<file path="src/rtl/elevator_pkg.sv">
// Shared definitions for the elevator call panel: floor count, sweep-direction
// states and small floor-vector helpers used by the direction logic.
package elevator_pkg;

    localparam int NUM_FLOORS = 3;
    localparam int FLOOR_W    = $clog2(NUM_FLOORS);

    typedef enum logic [1:0] {
        IDLE = 2'd0,
        UP   = 2'd1,
        DOWN = 2'd2
    } dir_state_e;

    typedef logic [NUM_FLOORS-1:0] floor_vec_t;
    typedef logic [FLOOR_W-1:0]    floor_idx_t;

    function automatic logic onehot_ok(input floor_vec_t f);
        int unsigned n;
        n = 32'd0;
        for (int i = 0; i < NUM_FLOORS; i++) begin
            n = n + {31'd0, f[i]};
        end
        return (n == 32'd1);
    endfunction

    function automatic floor_idx_t floor_index(input floor_vec_t f);
        floor_idx_t idx;
        idx = '0;
        for (int i = 0; i < NUM_FLOORS; i++) begin
            if (f[i]) idx = floor_idx_t'(i);
            else      idx = idx;
        end
        return idx;
    endfunction

    function automatic floor_vec_t above_mask(input floor_idx_t idx);
        floor_vec_t m;
        for (int i = 0; i < NUM_FLOORS; i++) begin
            m[i] = (i > int'(idx));
        end
        return m;
    endfunction

    function automatic floor_vec_t below_mask(input floor_idx_t idx);
        floor_vec_t m;
        for (int i = 0; i < NUM_FLOORS; i++) begin
            m[i] = (i < int'(idx));
        end
        return m;
    endfunction

    // Scanning top-down leaves the lowest set bit as the final winner.
    function automatic floor_idx_t lowest_set(input floor_vec_t v);
        floor_idx_t idx;
        idx = '0;
        for (int i = NUM_FLOORS - 1; i >= 0; i--) begin
            if (v[i]) idx = floor_idx_t'(i);
            else      idx = idx;
        end
        return idx;
    endfunction

    function automatic floor_idx_t highest_set(input floor_vec_t v);
        floor_idx_t idx;
        idx = '0;
        for (int i = 0; i < NUM_FLOORS; i++) begin
            if (v[i]) idx = floor_idx_t'(i);
            else      idx = idx;
        end
        return idx;
    endfunction

    function automatic floor_vec_t idx_onehot(input floor_idx_t idx);
        floor_vec_t r;
        for (int i = 0; i < NUM_FLOORS; i++) begin
            r[i] = (i == int'(idx));
        end
        return r;
    endfunction

endpackage

</file>
<file path="src/rtl/call_panel_debounce.sv">
// Per-button debouncer: saturating run-length counter of consecutive high
// samples; level is high while the counter sits at DEBOUNCE_CYCLES.
module debounce #(
    parameter int DEBOUNCE_CYCLES = 4
) (
    input  logic clk,
    input  logic rst,
    input  logic in,
    output logic level
);

    localparam logic [7:0] LIMIT = 8'(DEBOUNCE_CYCLES);

    logic [7:0] cnt_q;
    logic [7:0] cnt_d;
    logic       level_q;

    // Next count: clear on any low sample, otherwise count up and saturate.
    always_comb begin
        cnt_d = cnt_q;
        if (!in) begin
            cnt_d = 8'd0;
        end else if (cnt_q != LIMIT) begin
            cnt_d = cnt_q + 8'd1;
        end else begin
            cnt_d = cnt_q;
        end
    end

    // Counter and registered debounced level.
    always_ff @(posedge clk) begin
        if (rst) begin
            cnt_q   <= 8'd0;
            level_q <= 1'b0;
        end else begin
            cnt_q   <= cnt_d;
            level_q <= (cnt_d == LIMIT);
        end
    end

    assign level = level_q;

endmodule

</file>
<file path="src/rtl/call_panel.sv">
// Elevator floor-call panel: debounces call buttons, latches pending requests
// until served, and picks the next floor with an up/down sweep FSM.
module call_panel
    import elevator_pkg::*;
#(
    parameter int DEBOUNCE_CYCLES = 4
) (
    input  logic clk,
    input  logic rst,
    input  logic button1,
    input  logic button2,
    input  logic button3,
    input  logic floor1,
    input  logic floor2,
    input  logic floor3,
    input  logic door,
    input  logic moving,
    output logic led1,
    output logic led2,
    output logic led3,
    output logic target1,
    output logic target2,
    output logic target3,
    output logic dir_up,
    output logic req_valid
);

    floor_vec_t button_s;
    floor_vec_t floor_s;
    floor_vec_t level_s;
    floor_vec_t level_prev_q;
    floor_vec_t rise_s;
    floor_vec_t served_s;
    floor_vec_t pending_q;
    floor_vec_t pending_d;
    floor_vec_t target_q;
    floor_vec_t target_d;
    floor_vec_t above_s;
    floor_vec_t below_s;
    floor_vec_t at_s;
    floor_idx_t cur_s;
    floor_idx_t la_s;
    floor_idx_t hb_s;
    floor_idx_t dist_up_s;
    floor_idx_t dist_dn_s;
    dir_state_e state_q;
    dir_state_e state_d;
    logic       floor_ok_s;
    logic       dir_up_q;
    logic       req_valid_q;

    assign button_s = {button3, button2, button1};
    assign floor_s  = {floor3, floor2, floor1};

    for (genvar g = 0; g < NUM_FLOORS; g++) begin : g_deb
        debounce #(
            .DEBOUNCE_CYCLES(DEBOUNCE_CYCLES)
        ) u_deb (
            .clk  (clk),
            .rst  (rst),
            .in   (button_s[g]),
            .level(level_s[g])
        );
    end

    // A non-one-hot floor reading can never serve a floor.
    assign floor_ok_s = onehot_ok(floor_s);
    assign served_s   = (floor_ok_s && door && !moving) ? floor_s : '0;
    assign rise_s     = level_s & ~level_prev_q;
    assign pending_d  = (pending_q | (rise_s & ~pending_q)) & ~served_s;

    assign cur_s     = floor_index(floor_s);
    assign above_s   = pending_q & above_mask(cur_s);
    assign below_s   = pending_q & below_mask(cur_s);
    assign at_s      = pending_q & floor_s;
    assign la_s      = lowest_set(above_s);
    assign hb_s      = highest_set(below_s);
    assign dist_up_s = la_s - cur_s;
    assign dist_dn_s = cur_s - hb_s;

    // Sweep direction and next target from the current pending set and floor.
    always_comb begin
        state_d  = state_q;
        target_d = target_q;
        if (!floor_ok_s) begin
            state_d  = state_q;
            target_d = target_q;
        end else if (pending_q == '0) begin
            state_d  = IDLE;
            target_d = '0;
        end else begin
            case (state_q)
                IDLE: begin
                    if ((above_s == '0) && (below_s == '0)) begin
                        state_d  = IDLE;
                        target_d = at_s;
                    end else if ((above_s != '0) && ((below_s == '0) || (dist_up_s <= dist_dn_s))) begin
                        state_d  = UP;
                        target_d = idx_onehot(la_s);
                    end else begin
                        state_d  = DOWN;
                        target_d = idx_onehot(hb_s);
                    end
                end
                UP: begin
                    if (above_s != '0) begin
                        state_d  = UP;
                        target_d = idx_onehot(la_s);
                    end else if (below_s != '0) begin
                        state_d  = DOWN;
                        target_d = idx_onehot(hb_s);
                    end else begin
                        state_d  = IDLE;
                        target_d = at_s;
                    end
                end
                DOWN: begin
                    if (below_s != '0) begin
                        state_d  = DOWN;
                        target_d = idx_onehot(hb_s);
                    end else if (above_s != '0) begin
                        state_d  = UP;
                        target_d = idx_onehot(la_s);
                    end else begin
                        state_d  = IDLE;
                        target_d = at_s;
                    end
                end
                default: begin
                    state_d  = IDLE;
                    target_d = '0;
                end
            endcase
        end
    end

    // Request, direction and output registers.
    always_ff @(posedge clk) begin
        if (rst) begin
            level_prev_q <= '0;
            pending_q    <= '0;
            target_q     <= '0;
            state_q      <= IDLE;
            dir_up_q     <= 1'b0;
            req_valid_q  <= 1'b0;
        end else begin
            level_prev_q <= level_s;
            pending_q    <= pending_d;
            target_q     <= target_d;
            state_q      <= state_d;
            dir_up_q     <= (state_d == UP);
            req_valid_q  <= (pending_d != '0);
        end
    end

    assign led1      = pending_q[0];
    assign led2      = pending_q[1];
    assign led3      = pending_q[2];
    assign target1   = target_q[0];
    assign target2   = target_q[1];
    assign target3   = target_q[2];
    assign dir_up    = dir_up_q;
    assign req_valid = req_valid_q;

endmodule

</file>
<file path="config.mk">
export PLATFORM = ihp-sg13g2
export DESIGN_NAME = call_panel
export DESIGN_NICKNAME = d
export VERILOG_FILES = /design/src/rtl/elevator_pkg.sv /design/src/rtl/call_panel_debounce.sv /design/src/rtl/call_panel.sv
export SDC_FILE = /design/constraint.sdc
export NUM_CORES = 1
export LEC_CHECK = 0
export ABC_AREA = 0
export ABC_CLOCK_PERIOD_IN_PS = 1000
export BUFFER_PORTS_ARGS = -buffer_cell sg13g2_buf_4
export CAP_MARGIN = 15
export CORE_MARGIN = 20
export CORE_UTILIZATION = 40
export DETAILED_ROUTE_END_ITERATION = 10
export HOLD_SLACK_MARGIN = 0.05
export MAX_ROUTING_LAYER = Metal4
export PLACE_DENSITY = 0.61
export SLEW_MARGIN = 20
export SYNTH_ARGS = -nofsm -noshare
export SYNTH_HDL_FRONTEND = slang
export SYNTH_SLANG_ARGS = --single-unit
</file>
<file path="constraint.sdc">
create_clock -name clk -period 1 [get_ports clk]
set_clock_uncertainty 0.15 [all_clocks]
set_input_delay 0.15 -clock clk [delete_from_list [all_inputs] [get_ports clk]]
set_output_delay 0.15 -clock clk [all_outputs]
set_load 0.02 [all_outputs]
</file>
<file path="ihp-sg13g2_excerpts/config.mk">
# Some lines of ihp-sg13g2/config.mk
# The design's config.mk overrides what is set with ?=.
export DONT_USE_CELLS += \
sg13g2_lgcp_1 \
sg13g2_sighold \
sg13g2_slgcp_1 \
sg13g2_dfrbp_2
export IO_PLACER_V ?= Metal2
export IO_PLACER_H ?= Metal3
export CORE_MARGIN ?= 17.5
export PLACE_DENSITY ?= 0.65
export MIN_ROUTING_LAYER    ?= Metal2
export MAX_ROUTING_LAYER    ?= Metal5
</file>
<file path="ihp-sg13g2_excerpts/tech.lef">
# Some lines of ihp-sg13g2/lef/sg13g2_tech.lef
LAYER Metal1
  TYPE ROUTING ;
  DIRECTION HORIZONTAL ;
  PITCH 0.42 ;
  WIDTH 0.16 ;
END Metal1
LAYER Metal2
  TYPE ROUTING ;
  DIRECTION VERTICAL ;
  PITCH 0.48 ;
  WIDTH 0.20 ;
END Metal2
LAYER Metal3
  TYPE ROUTING ;
  DIRECTION HORIZONTAL ;
  PITCH 0.42 ;
  WIDTH 0.20 ;
END Metal3
LAYER Metal4
  TYPE ROUTING ;
  DIRECTION VERTICAL ;
  PITCH 0.48 ;
  WIDTH 0.20 ;
END Metal4
LAYER Metal5
  TYPE ROUTING ;
  DIRECTION HORIZONTAL ;
  PITCH 0.42 ;
  WIDTH 0.20 ;
END Metal5
# Some lines of ihp-sg13g2/lef/sg13g2_stdcell.lef
SITE CoreSite
  CLASS CORE ;
  SIZE 0.48 BY 3.78 ;
END CoreSite
</file>
<file path="ihp-sg13g2_excerpts/setRC.tcl">
# Some lines of ihp-sg13g2/setRC.tcl
# kohm/um and pF/um, for estimates until the routed wires are extracted.
set_layer_rc -layer Metal2 -resistance 2.53519E-03 -capacitance 1.69121E-04
set_layer_rc -layer Metal3 -resistance 1.54329E-03 -capacitance 1.82832E-04
set_layer_rc -layer Metal4 -resistance 6.31424E-04 -capacitance 1.66454E-04
set_layer_rc -layer Metal5 -resistance 6.84051E-04 -capacitance 8.57431E-05
set_wire_rc -signal -resistance 2.07259E-03 -capacitance 1.73072E-04
set_wire_rc -clock -resistance 2.48603E-03 -capacitance 1.44812E-04
</file>
<file path="ihp-sg13g2_excerpts/cells.lib">
/* Parts of the Liberty data used for synthesis and timing (excerpt, values as in the source). It
   holds, for a selection of cell families, the type with the most instances after synthesis of run
   1. It also covers part of the worst setup path after layout of run 1. Some of that path's arcs
   have their delay table, in full. Everything else is left out. */
/* ihp-sg13g2/lib/sg13g2_stdcell_typ_1p20V_25C.lib */
library (sg13g2_stdcell_typ_1p20V_25C) {
  delay_model : table_lookup;
  capacitive_load_unit (1,pf);
  leakage_power_unit : "1pW";
  time_unit : "1ns";
  voltage_unit : "1V";
  nom_temperature : 25;
  nom_voltage : 1.2;
  operating_conditions (sg13g2_stdcell_typ_1p20V_25C) {
    process : 1;
    temperature : 25;
    voltage : 1.2;
  }
  lu_table_template (TIMING_DELAY_7x7ds1) {
    variable_1 : input_net_transition;
    variable_2 : total_output_net_capacitance;
  }
  cell (sg13g2_a21oi_2) {
    area : 14.5152;
    pin (Y) {
      direction : "output";
      function : "!((A1*A2)+B1)";
      timing () {
        related_pin : "A1";
        timing_sense : negative_unate;
        timing_type : combinational;
        cell_fall (TIMING_DELAY_7x7ds1) {
          index_1 ("0.0186, 0.0966, 0.174, 0.3294, 0.6408, 1.263, 2.5074");
          index_2 ("0.001, 0.0468, 0.078, 0.1296, 0.216, 0.36, 0.6");
          values ( \
            "0.0360945, 0.133629, 0.197825, 0.303535, 0.480483, 0.774502, 1.26474", \
            "0.0637239, 0.17566, 0.240317, 0.346135, 0.522742, 0.817585, 1.30751", \
            "0.0806653, 0.212489, 0.280869, 0.38807, 0.564745, 0.85905, 1.34941", \
            "0.103948, 0.270867, 0.350547, 0.467041, 0.647822, 0.942339, 1.43191", \
            "0.136403, 0.357858, 0.45845, 0.598073, 0.801582, 1.10925, 1.60085", \
            "0.179835, 0.48178, 0.614215, 0.795996, 1.04603, 1.40259, 1.93011", \
            "0.237309, 0.647697, 0.831107, 1.07427, 1.40553, 1.85557, 2.48591" \
          );
        }
      }
    }
    pin (A1) {
      direction : "input";
      capacitance : 0.00581304;
    }
    pin (A2) {
      direction : "input";
      capacitance : 0.00608028;
    }
    pin (B1) {
      direction : "input";
      capacitance : 0.00564011;
    }
  }
  cell (sg13g2_buf_2) {
    area : 9.072;
    pin (X) {
      direction : "output";
      function : "A";
      timing () {
        related_pin : "A";
        timing_sense : positive_unate;
        timing_type : combinational;
        cell_rise (TIMING_DELAY_7x7ds1) {
          index_1 ("0.0186, 0.0966, 0.174, 0.3294, 0.6408, 1.263, 2.5074");
          index_2 ("0.001, 0.0468, 0.078, 0.1296, 0.216, 0.36, 0.6");
          values ( \
            "0.0560683, 0.126202, 0.169967, 0.241918, 0.362315, 0.562233, 0.895548", \
            "0.0935084, 0.164723, 0.20844, 0.280341, 0.400506, 0.601202, 0.934418", \
            "0.117733, 0.190429, 0.234213, 0.306203, 0.42641, 0.626761, 0.960431", \
            "0.152792, 0.229717, 0.272788, 0.344359, 0.46425, 0.664215, 0.997503", \
            "0.200937, 0.287749, 0.330368, 0.401223, 0.520785, 0.719891, 1.05289", \
            "0.26609, 0.368462, 0.411913, 0.48229, 0.601108, 0.800279, 1.13212", \
            "0.354724, 0.48041, 0.528316, 0.600564, 0.719995, 0.917843, 1.24889" \
          );
        }
      }
    }
    pin (A) {
      direction : "input";
      capacitance : 0.00261926;
    }
  }
  cell (sg13g2_dfrbpq_1) {
    area : 48.9888;
    cell_leakage_power : 510.516;
    pin (Q) {
      direction : "output";
      function : "IQ";
    }
    pin (CLK) {
      direction : "input";
      capacitance : 0.00276968;
    }
    pin (D) {
      direction : "input";
      capacitance : 0.00141962;
    }
    pin (RESET_B) {
      direction : "input";
      capacitance : 0.00508666;
    }
    ff (IQ,IQN) {
      clear : "RESET_B'";
      clocked_on : "CLK";
      next_state : "D";
    }
  }
  cell (sg13g2_inv_1) {
    area : 5.4432;
    cell_leakage_power : 63.0032;
    pin (Y) {
      direction : "output";
      function : "!(A)";
    }
    pin (A) {
      direction : "input";
      capacitance : 0.00286745;
    }
  }
  cell (sg13g2_nand2_1) {
    area : 7.2576;
    cell_leakage_power : 81.2456;
    pin (Y) {
      direction : "output";
      function : "!(A*B)";
    }
    pin (A) {
      direction : "input";
      capacitance : 0.00288593;
    }
    pin (B) {
      direction : "input";
      capacitance : 0.00297812;
    }
  }
  cell (sg13g2_nor2_1) {
    area : 7.2576;
    cell_leakage_power : 82.9235;
    pin (Y) {
      direction : "output";
      function : "!(A+B)";
    }
    pin (A) {
      direction : "input";
      capacitance : 0.00304068;
    }
    pin (B) {
      direction : "input";
      capacitance : 0.00291906;
    }
  }
  cell (sg13g2_o21ai_1) {
    area : 9.072;
    pin (Y) {
      direction : "output";
      function : "!((A1+A2)*B1)";
      timing () {
        related_pin : "A1";
        timing_sense : negative_unate;
        timing_type : combinational;
        cell_rise (TIMING_DELAY_7x7ds1) {
          index_1 ("0.0186, 0.0966, 0.174, 0.3294, 0.6408, 1.263, 2.5074");
          index_2 ("0.001, 0.0234, 0.039, 0.0648, 0.108, 0.18, 0.3");
          values ( \
            "0.0668415, 0.223627, 0.330984, 0.508018, 0.804765, 1.29807, 2.12143", \
            "0.0953483, 0.256032, 0.363672, 0.540956, 0.837477, 1.33134, 2.15476", \
            "0.113884, 0.283765, 0.391799, 0.569293, 0.86581, 1.36012, 2.18272", \
            "0.14018, 0.334521, 0.447091, 0.626565, 0.923634, 1.41808, 2.24234", \
            "0.177062, 0.419033, 0.545726, 0.737104, 1.04045, 1.5361, 2.35958", \
            "0.230108, 0.545586, 0.69841, 0.92049, 1.25197, 1.76604, 2.59242", \
            "0.311662, 0.729801, 0.929623, 1.20332, 1.59581, 2.17108, 3.04503" \
          );
        }
      }
    }
    pin (A1) {
      direction : "input";
      capacitance : 0.00337155;
    }
    pin (A2) {
      direction : "input";
      capacitance : 0.0033406;
    }
    pin (B1) {
      direction : "input";
      capacitance : 0.00320963;
    }
  }
}
</file>
-- The excerpt's cells in the synthesized netlist of run 1
- instances and area (cell ; count ; area (um^2)):
    dfrbpq_1 ; 40 ; 1959.6
    nor2_1 ; 30 ; 217.7
    nand2_1 ; 19 ; 137.9
    inv_1 ; 12 ; 65.3
    o21ai_1 ; 7 ; 63.5
    other types (25) ; 108 ; 1244.6
    all cells ; 216 ; 3688.6

-- Slew, load and delay along the final worst setup path of run 1
With extracted wires. A load is pins plus wire; the timer also models wire resistance, so a delay can differ from the table's value at that load.
- kind: flip-flop to flip-flop
- launch clock arrival: 0.2178 ns
- arc by arc (cell ; pins ; transitions ; wire delay to the input (ns) ; slew at the input (ns) ; fanout ; load (pF) ; cell delay (ns)):
    dfrbpq_2 ; CLK to Q ; rise to fall ; 0.0000 ; 0.0423 ; 4 ; 0.0154 ; 0.1977
    o21ai_1 ; A1 to Y ; fall to rise ; 0.0001 ; 0.0365 ; 2 ; 0.0071 ; 0.1165
    buf_2 ; A to X ; rise to rise ; 0.0000 ; 0.1047 ; 1 ; 0.0096 ; 0.1093
    a21oi_2 ; A1 to Y ; rise to fall ; 0.0002 ; 0.0340 ; 2 ; 0.0071 ; 0.0549
    or2_2 ; A to X ; fall to fall ; 0.0001 ; 0.0431 ; 1 ; 0.0078 ; 0.1418
    a221oi_1 ; B1 to Y ; fall to rise ; 0.0001 ; 0.0397 ; 1 ; 0.0065 ; 0.1522
- arrival: 0.9909 ns
- required time: 0.9175 ns
- setup slack: -0.0734 ns

==> results.yml, run 1 <==
status:
  outcome: "finished with violations"
  violations: "negative hold slack, negative setup slack"
worst_setup_path:
  rr_startpoint: "pending_q[1]"
  crit_path_start: "pending_q[1]"
  reg2reg_to: "dir_up"
  worstRegToRegCells: 5
  rrSetupSlack_ps: -70
  crit_fanout: 4
  path_depth: 5
  critPathArrivalTime_ps: 990
  required_ps: 920
  crit_path_max_incr_delay_ps: 200
  path_delay_family: "compound AO/OA/AOI/OAI gates"
  slowest_stage: "dfrbpq_2"
  end_kind: "register"
  worstSetupPathType: "register to register"
  cp-endpoint: "dir_up"
  crit_chain: "o21ai_1, buf_2, a21oi_2, or2_2, a221oi_1"
  path_buf_inv: 1
  startpoint_type: "register"
floorplanning:
  core_mm2: 0.00867
  io_pins: 18
  die_area_mm2: 0.0185
  dieWidth_um: 136
  start_util_pct: 42.6
  tapCellCount: 0
  chipHeight_um: 136
  num_rows: 24
synthesis:
  yosysWarnings: 1
  ys_seq_area_share_pct: 53.1
  synthFlopType: "dfrbpq_1"
  synth_cell_types: 30
  netlist_area_mm2: 0.00369
  avgSynthCellArea_um2: 17.1
  syn_inst: 216
  synth_seq_cells: 40
sta:
  post-route-period-util_pct: 107
  rsz0062_at_grt: "true"
  drv_fanout: 0
  drv_slew: 0
  worstMarginPinSlew_ps: 175
  period_minus_slack_ps: 1070
  max_freq_mhz: 932
  worst_hold_slack_ps: -41.0
  setup_viol: 10
  fin_ws_ps: -73.4
  finalHoldViolCount: 2
  relSlewSlack_pct: 93.0
detailed_routing:
  ant_nets: 0
  wl_um: 6090
  vias: 1805
  drc: 0
  drtPass1Iterations: 4
  drtIter0Drc: 114
  wl_per_cell_um: 16.7
  wl_metal3_um: 2670
  via_per_inst: 4.95
  dr_wl_metal4_um: 132
  wl_metal2_um: 3290
clocking:
  clkTransAtPathRegs_ps: 40
  cts_sinks: 40
  holdBufCountCts: 4
  ctsHtreeMaxLevel: 3
  cts_buffer_depth: 2
  ctsRootBufferMaster: "buf_4"
  tritoncts: "built"
  clk_latency_ps: 220
  cts_made_buffers: 9
layout:
  fill_cells: 496
  drive_above_1_share_pct: 18.4
  mostFrequentLayoutCell: "buf_1"
  final_nets: 371
  diodes: 0
  final_cells: 365
  syn_to_final_growth_pct: 38.5
  final_cell_mix: "67 x buf_1, 40 x tiehi, 30 x nor2_1, 27 x dfrbpq_1, 26 x buf_4"
global_route:
  grt_use_total_pct: 6.86
  grt_overflow: 0
  grt_pass1_vias: 1832
  antenna_found_initial: 0
  grt_pass1_wl_um: 10200
  grt_max_degree: 9
power_and_ir_drop:
  power_density_mw_per_mm2: 611
  p_int_mw: 2.66
  seqPwrFrac_pct: 70.0
  power.switching_mw: 0.460
  p_leak_nw: 243
  clockPowerShare_pct: 24.5
  p_comb_share_pct: 5.5
  irDropWorstVdd_mv: 4.43
  p_sw_share_pct: 14.7
run:
  maxCapViolCount: 0
place:
  place_congestion: 0.570
  placed_cells: 334
  dpl_worst_slack_ps: -170
  numPortBuffers: 17
  hpwl_um: 4540
hold_path:
  hp-class: "input port to register"
==> cell families (layout without fill, tap and decap cells) <==
logic type                after synthesis  count (layout)  synth area share [%]
and+or+nand+nor                       113             113                  27.7
muxes                                   2               2                  1.03
AOI/OAI and AO/OA                      25              25                  7.28
DFF                                    40              40                  53.1
other                                   1              40                 0.197
xor gates and xnor gates               20              20                  7.87
buffers and inverters                  15             125                  2.75
==> routing by layer <==
metal / GRT usage, % / part of all wire [%] / vias to the layer above
Metal2: 12.4 / 54 / 739
Metal4: 0 / 2.2 / 0
Metal3: 7.89 / 44 / 28
Metal1: - / - / 1038
Metal5: - / 0 / -
==> Yosys cell counts, types with 7 or more instances <==
| library cell | number | area share [%] |
|---|---|---|
| a21oi_1 | 9 | 2.2 |
| a221oi_1 | 7 | 2.8 |
| dfrbpq_1 | 40 | 53 |
| inv_1 | 12 | 1.8 |
| nand2_1 | 19 | 3.7 |
| nand2b_1 | 7 | 1.7 |
| nand3_1 | 11 | 2.7 |
| nand4_1 | 9 | 2.7 |
| nor2_1 | 30 | 5.9 |
| nor2b_1 | 7 | 1.7 |
| o21ai_1 | 7 | 1.7 |
| xnor2_1 | 11 | 4.3 |
| xor2_1 | 9 | 3.5 |
==> how the worst min path moves through the flow <==
stage | cells past startpoint | from | to | slack (ps)
floorplan | 1 | button1 | g_deb[0].u_deb.cnt_q[3] | 90
global placement | 1 | g_deb[2].u_deb.level | level_prev_q[2] | 110
detailed placement | 1 | g_deb[2].u_deb.level | level_prev_q[2] | 110
CTS | 3 | button2 | g_deb[1].u_deb.cnt_q[4] | -60
global route | 3 | button2 | g_deb[1].u_deb.cnt_q[4] | -50
finish | 3 | button2 | g_deb[1].u_deb.cnt_q[4] | -40
==> sequential cells by signal, indices dropped and copies added (netlist names) <==
| register | cells |
|---|---|
| target_q | 3 |
| pending_q | 3 |
| state_q | 2 |
| g_deb.u_deb.level | 3 |
| g_deb.u_deb.cnt_q | 24 |
| dir_up | 1 |
| level_prev_q | 3 |
| req_valid | 1 |
==> power groups by stage <==
stage	Clock, mW	Combinational [mW]	Sequential, mW
2_1_floorplan	0	0.0746	2.21
3_3_place_gp	0	0.147	2.21
3_5_place_dp	0	0.148	2.21
4_1_cts	0.796	0.164	2.18
5_1_grt	0.863	0.192	2.18
6_report	0.764	0.172	2.19
==> worst min-delay path: stages <==
cell and delay (ps):
buf_4 70, nand2_1 50, nor2_1 30
==> area by class of cell <==
| cell class | count | area [µm²] | area share, % |
|---|---|---|---|
| Clock buffer | 15 | 174 | 3.41 |
| Inverter | 12 | 65.3 | 1.28 |
| Sequential cell | 40 | 1980 | 38.8 |
| Tie cell | 40 | 290 | 5.68 |
| Multi-Input combinational cell | 160 | 1670 | 32.6 |
| Timing Repair Buffer | 98 | 929 | 18.2 |
==> through the flow <==
stage | TNS, ps | instance area (µm²) | util (%) | power [mW]
after global placement | -669 | 4690 | 54.2 | 2.36
after CTS | -365 | 5020 | 57.9 | 3.14
after floorplan | -18.9 | 4000 | - | 2.29
final | -239 | 5110 | 59.0 | 3.12
after global routing | -1070 | 5110 | 59.0 | 3.24
after detailed placement | -832 | 4690 | 54.2 | 2.36
==> timing repair <==
action                                  CTS  global route
setup buffers                             9             7
pin swaps                                12            26
endpoints found under the hold margin    11             4
resized for setup                         6            15
endpoints found under the setup margin    9            24
Note: power is estimated with default switching activity, not from simulation.
==> run 2, diff against run 1 <==
--- a/config.mk
+++ b/config.mk
@@ -9,6 +9,7 @@
 export ABC_CLOCK_PERIOD_IN_PS = 1000
 export BUFFER_PORTS_ARGS = -buffer_cell sg13g2_buf_4
 export CAP_MARGIN = 15
+export CORE_ASPECT_RATIO = 0.8
 export CORE_MARGIN = 20
 export CORE_UTILIZATION = 40
 export DETAILED_ROUTE_END_ITERATION = 10
==> results.yml, run 2 (same netlist as run 1, synthesis figures left out) <==
detailed_routing:
  drtPass1Iterations: 4
  vias: 1803
  drtIter0Drc: 61
  wl_metal2_um: 3300
  drc: 0
  ant_nets: 0
  dr_wl_metal4_um: 28
  wl_metal3_um: 2780
  via_per_inst: 4.93
  wl_um: 6110
  wl_per_cell_um: 16.7
floorplanning:
  io_pins: 18
  dieWidth_um: 147
  num_rows: 22
  chipHeight_um: 126
  tapCellCount: 0
  start_util_pct: 41.4
  die_area_mm2: 0.0186
  core_mm2: 0.00890
clocking:
  ctsHtreeMaxLevel: 3
  cts_buffer_depth: 2
  cts_sinks: 40
  ctsRootBufferMaster: "buf_4"
  tritoncts: "built"
  clk_latency_ps: 230
  clkTransAtPathRegs_ps: 40
  holdBufCountCts: 3
  cts_made_buffers: 9
worst_setup_path:
  slowest_stage: "dfrbpq_2"
  path_common_cell: "and4_1"
  path_delay_family: "simple AND/OR/NAND/NOR gates"
  worstSetupPathType: "register to register"
  required_ps: 940
  crit_path_max_incr_delay_ps: 200
  end_kind: "register"
  path_buf_inv: 0
  critPathArrivalTime_ps: 980
  crit_chain: "and4_1, and4_1, a221oi_1, nor4_2"
  crit_fanout: 4
  startpoint_type: "register"
global_route:
  use_metal2_pct: 11.3
  busiest_layer: "Metal2"
  antenna_found_initial: 0
  grt_use_total_pct: 6.65
  grt_pass1_wl_um: 10100
  grtUsagemetal4_pct: 0
  metal3_usage_pct: 8.14
  grt_max_degree: 9
  grt_overflow: 0
  grt_pass1_vias: 1888
sta:
  period_minus_slack_ps: 1040
  max_freq_mhz: 965
  post-route-period-util_pct: 104
  relSlewSlack_pct: 93.1
  rsz0062_at_grt: "true"
  setup_viol: 8
  worstMarginPinSlew_ps: 172
  fin_ws_ps: -36.5
  drv_slew: 0
  drv_fanout: 0
  worst_hold_slack_ps: -47.1
  finalHoldViolCount: 2
layout:
  fill_cells: 515
  stdcell_area_mm2: 0.00511
  final_util_pct: 57.5
  largest_register_ffs: 24
  syn_to_final_growth_pct: 38.7
  mostFrequentLayoutCell: "buf_1"
  largest_register: "g_deb.u_deb.cnt_q"
  final_nets: 372
  drive_above_1_share_pct: 17.5
  diodes: 0
  final_cell_mix: "73 x buf_1, 40 x tiehi, 29 x nor2_1, 25 x buf_4, 25 x dfrbpq_1"
  final_cells: 366
power_and_ir_drop:
  p_leak_nw: 258
  clockPowerShare_pct: 24.6
  p_sw_share_pct: 14.9
  total_power_mw: 3.12
  power.switching_mw: 0.465
  p_comb_share_pct: 5.4
  power_density_mw_per_mm2: 610
  p_int_mw: 2.66
  irDropWorstVdd_mv: 4.80
  seqPwrFrac_pct: 70.0
status:
  violations: "negative hold slack, negative setup slack"
  outcome: "finished with violations"
place:
  hpwl_um: 4630
  place_congestion: 0.589
  numPortBuffers: 17
  placed_cell_area_mm2: 0.00471
  placed_cells: 336
run:
  maxCapViolCount: 0
hold_path:
  hp-class: "input port to register"
[run 2: worst register-to-register path, delay by kind of cell, from the launching register on]
kind | cells | stage delay, ps
simple gates | 3 | 470
flops | 1 | 200
compound gates | 1 | 90
[run 2: final cells by class]
| type | count | area [µm²] | share of cell area, % |
|---|---|---|---|
| inverters | 12 | 65.3 | 1.28 |
| flip-flops and latches | 40 | 1990 | 38.8 |
| clock buffers | 15 | 174 | 3.41 |
| tie cells | 40 | 290 | 5.68 |
| multi-input cells | 160 | 1670 | 32.7 |
| repair buffers | 99 | 927 | 18.1 |
[run 2: metrics by stage]
stage,setup TNS [ps],worst slack [ps]
global route,-939,-103
global placement,-686,-135
detailed placement,-753,-145
CTS,-185,-47.8
floorplan,-18.9,-14.1
finish,-171,-36.5
[run 2: routing by layer]
metal / vias to the layer above / part of all wire [%]
Metal5: - / 0
Metal4: 0 / 0.46
Metal3: 8 / 45
Metal2: 756 / 54
Metal1: 1039 / -
[run 2: power groups by stage]
stage                     Sequential (mW)  Combinational, mW  Clock, mW
after CTS                            2.18              0.160      0.798
after detailed placement             2.21              0.149          0
after global routing                 2.18              0.189      0.871
after floorplan                      2.21             0.0746          0
final                                2.19              0.168      0.768
after global placement               2.21              0.147          0
[run 2: worst paths after layout]
| check | startpoint | to | slack, ps | cells past startpoint |
|---|---|---|---|---|
| min | button2 | g_deb[1].u_deb.cnt_q[3] | -50 | 3 |
| min reg2reg | g_deb[0].u_deb.level | level_prev_q[0] | 130 | 1 |
| max | g_deb[2].u_deb.cnt_q[1] | g_deb[2].u_deb.level | -40 | 4 |
| max reg2reg | g_deb[2].u_deb.cnt_q[1] | g_deb[2].u_deb.level | -40 | 4 |
[run 2: timing repair]
item	CTS	global route
gates resized for setup	4	18
endpoints found under the setup margin	10	22
hold endpoints to repair	16	4
pin swaps	11	21
setup buffers	7	5
==> run 3, diff against run 2 <==
--- a/config.mk
+++ b/config.mk
@@ -20,3 +20,4 @@
 export SYNTH_ARGS = -nofsm -noshare
 export SYNTH_HDL_FRONTEND = slang
 export SYNTH_SLANG_ARGS = --single-unit
+export TNS_END_PERCENT = 30
==> results.yml, run 3 (same netlist as run 1, synthesis figures left out) <==
power_and_ir_drop:
  p_leak_nw: 256
  power.switching_mw: 0.470
  clockPowerShare_pct: 25.0
  power_density_mw_per_mm2: 611
  p_int_mw: 2.67
  total_power_mw: 3.14
  seqPwrFrac_pct: 69.7
  irDropWorstVdd_mv: 6.80
  p_sw_share_pct: 15.0
  p_comb_share_pct: 5.3
sta:
  setup_viol: 8
  max_freq_mhz: 927
  drv_slew: 0
  finalHoldViolCount: 0
  relSlewSlack_pct: 92.6
  rsz0062_at_grt: "true"
  fin_ws_ps: -78.3
  post-route-period-util_pct: 108
  drv_fanout: 0
  period_minus_slack_ps: 1080
  worstMarginPinSlew_ps: 185
clocking:
  tritoncts: "built"
  cts_sinks: 40
  cts_buffer_depth: 2
  cts_made_buffers: 9
  ctsHtreeMaxLevel: 3
  clkTransAtPathRegs_ps: 40
  clk_latency_ps: 230
  ctsRootBufferMaster: "buf_4"
status:
  outcome: "finished with violations"
  violations: "negative setup slack"
global_route:
  grt_overflow: 0
  antenna_found_initial: 0
  grt_pass1_wl_um: 10400
  grt_use_total_pct: 6.95
  grt_pass1_vias: 1836
  grt_max_degree: 9
floorplanning:
  io_pins: 18
  die_area_mm2: 0.0186
  num_rows: 22
  dieWidth_um: 147
  chipHeight_um: 126
  start_util_pct: 41.4
  tapCellCount: 0
  core_mm2: 0.00890
worst_setup_path:
  startpoint_type: "input port"
  critPathArrivalTime_ps: 1040
  crit_path_max_incr_delay_ps: 430
  crit_chain: "buf_4, dlygate4sd3_1, nor2b_1, a221oi_1, and4_1"
  slowest_stage: "dlygate4sd3_1"
  path_delay_family: "buffers and inverters"
  crit_fanout: 5
  crit_path_start: "button2"
  worstSetupPathType: "input port to register"
  end_kind: "register"
  required_ps: 960
  path_buf_inv: 2
  rr_startpoint: "g_deb[2].u_deb.cnt_q[0]"
detailed_routing:
  wl_per_cell_um: 16.9
  drtIter0Drc: 82
  dr_wl_metal4_um: 67
  wl_um: 6250
  drc: 0
  via_per_inst: 4.86
  drtPass1Iterations: 4
  wl_metal3_um: 2720
  ant_nets: 0
  wl_metal2_um: 3460
  vias: 1798
place:
  placed_cells: 342
  place_congestion: 0.601
  placed_cell_area_mm2: 0.00476
  numPortBuffers: 17
  hpwl_um: 4770
run:
  maxCapViolCount: 0
hold_path:
  min_from: "rst"
  hp-class: "input port to register"
layout:
  largest_register: "g_deb.u_deb.cnt_q"
  final_cell_mix: "71 x buf_1, 40 x tiehi, 30 x nor2_1, 26 x buf_4, 26 x dfrbpq_1"
  largest_register_ffs: 24
  stdcell_area_mm2: 0.00513
  syn_to_final_growth_pct: 39.1
  final_cells: 370
  final_nets: 375
  mostFrequentLayoutCell: "buf_1"
  drive_above_1_share_pct: 18.4
  diodes: 0
## run 3: cell type report
type | instances | area (µm²)
fill | 505 | 3770
sequential | 40 | 1980
multi-input combinational | 160 | 1670
timing repair buffer | 102 | 936
tie | 40 | 290
clock buffer | 16 | 181
inverter | 12 | 67.1
## run 3: per-layer routing
metal,vias to the layer above,part of all wire (%),track usage (%)
Metal1,1045,-,-
Metal2,739,55,13.1
Metal3,14,44,7.57
Metal4,0,1.1,0
Metal5,-,0,-
## run 3: power groups by stage
stage                     sequential, mW  combinational (mW)  clock [mW]
after detailed placement            2.21               0.150           0
after CTS                           2.18               0.161       0.809
after global routing                2.18               0.187       0.878
final                               2.18               0.166       0.785
after global placement              2.21               0.149           0
after floorplan                     2.21              0.0746           0
## run 3: worst register-to-register path, stage delays in order, from the launching register on
cell      delay (ps)
dfrbpq_2         190
and4_1           170
buf_2            100
buf_1             70
nand3_1           90
xor2_1           120
nor2_1            50
## run 3: final timing paths
kind | end | slack, ps | cells after the start
hold / removal | pending_q[0] | 100 | 4
setup / recovery | g_deb[1].u_deb.level | -80 | 5
hold reg to reg | level_prev_q[2] | 130 | 1
setup reg to reg | g_deb[2].u_deb.cnt_q[6] | -40 | 6
## run 3: timing repair
action / CTS / global route
setup buffers: 4 / 3
gates resized for setup: 5 / 14
hold endpoints to repair: 12 / 5
pin swaps: 12 / 13
hold buffers: 4 / 2
endpoints found under the setup margin: 10 / 25
## run 3: metrics by stage
step	hold slack (ps)	setup WS (ps)	utilization, %	setup TNS, ps
2_1_floorplan	90.5	-14.1	-	-39.9
3_3_place_gp	116	-94.7	53.4	-509
3_5_place_dp	120	-96.6	53.4	-631
4_1_cts	60.1	-60.3	56.6	-325
5_1_grt	105	-96.6	57.6	-965
6_report	105	-78.3	57.6	-242
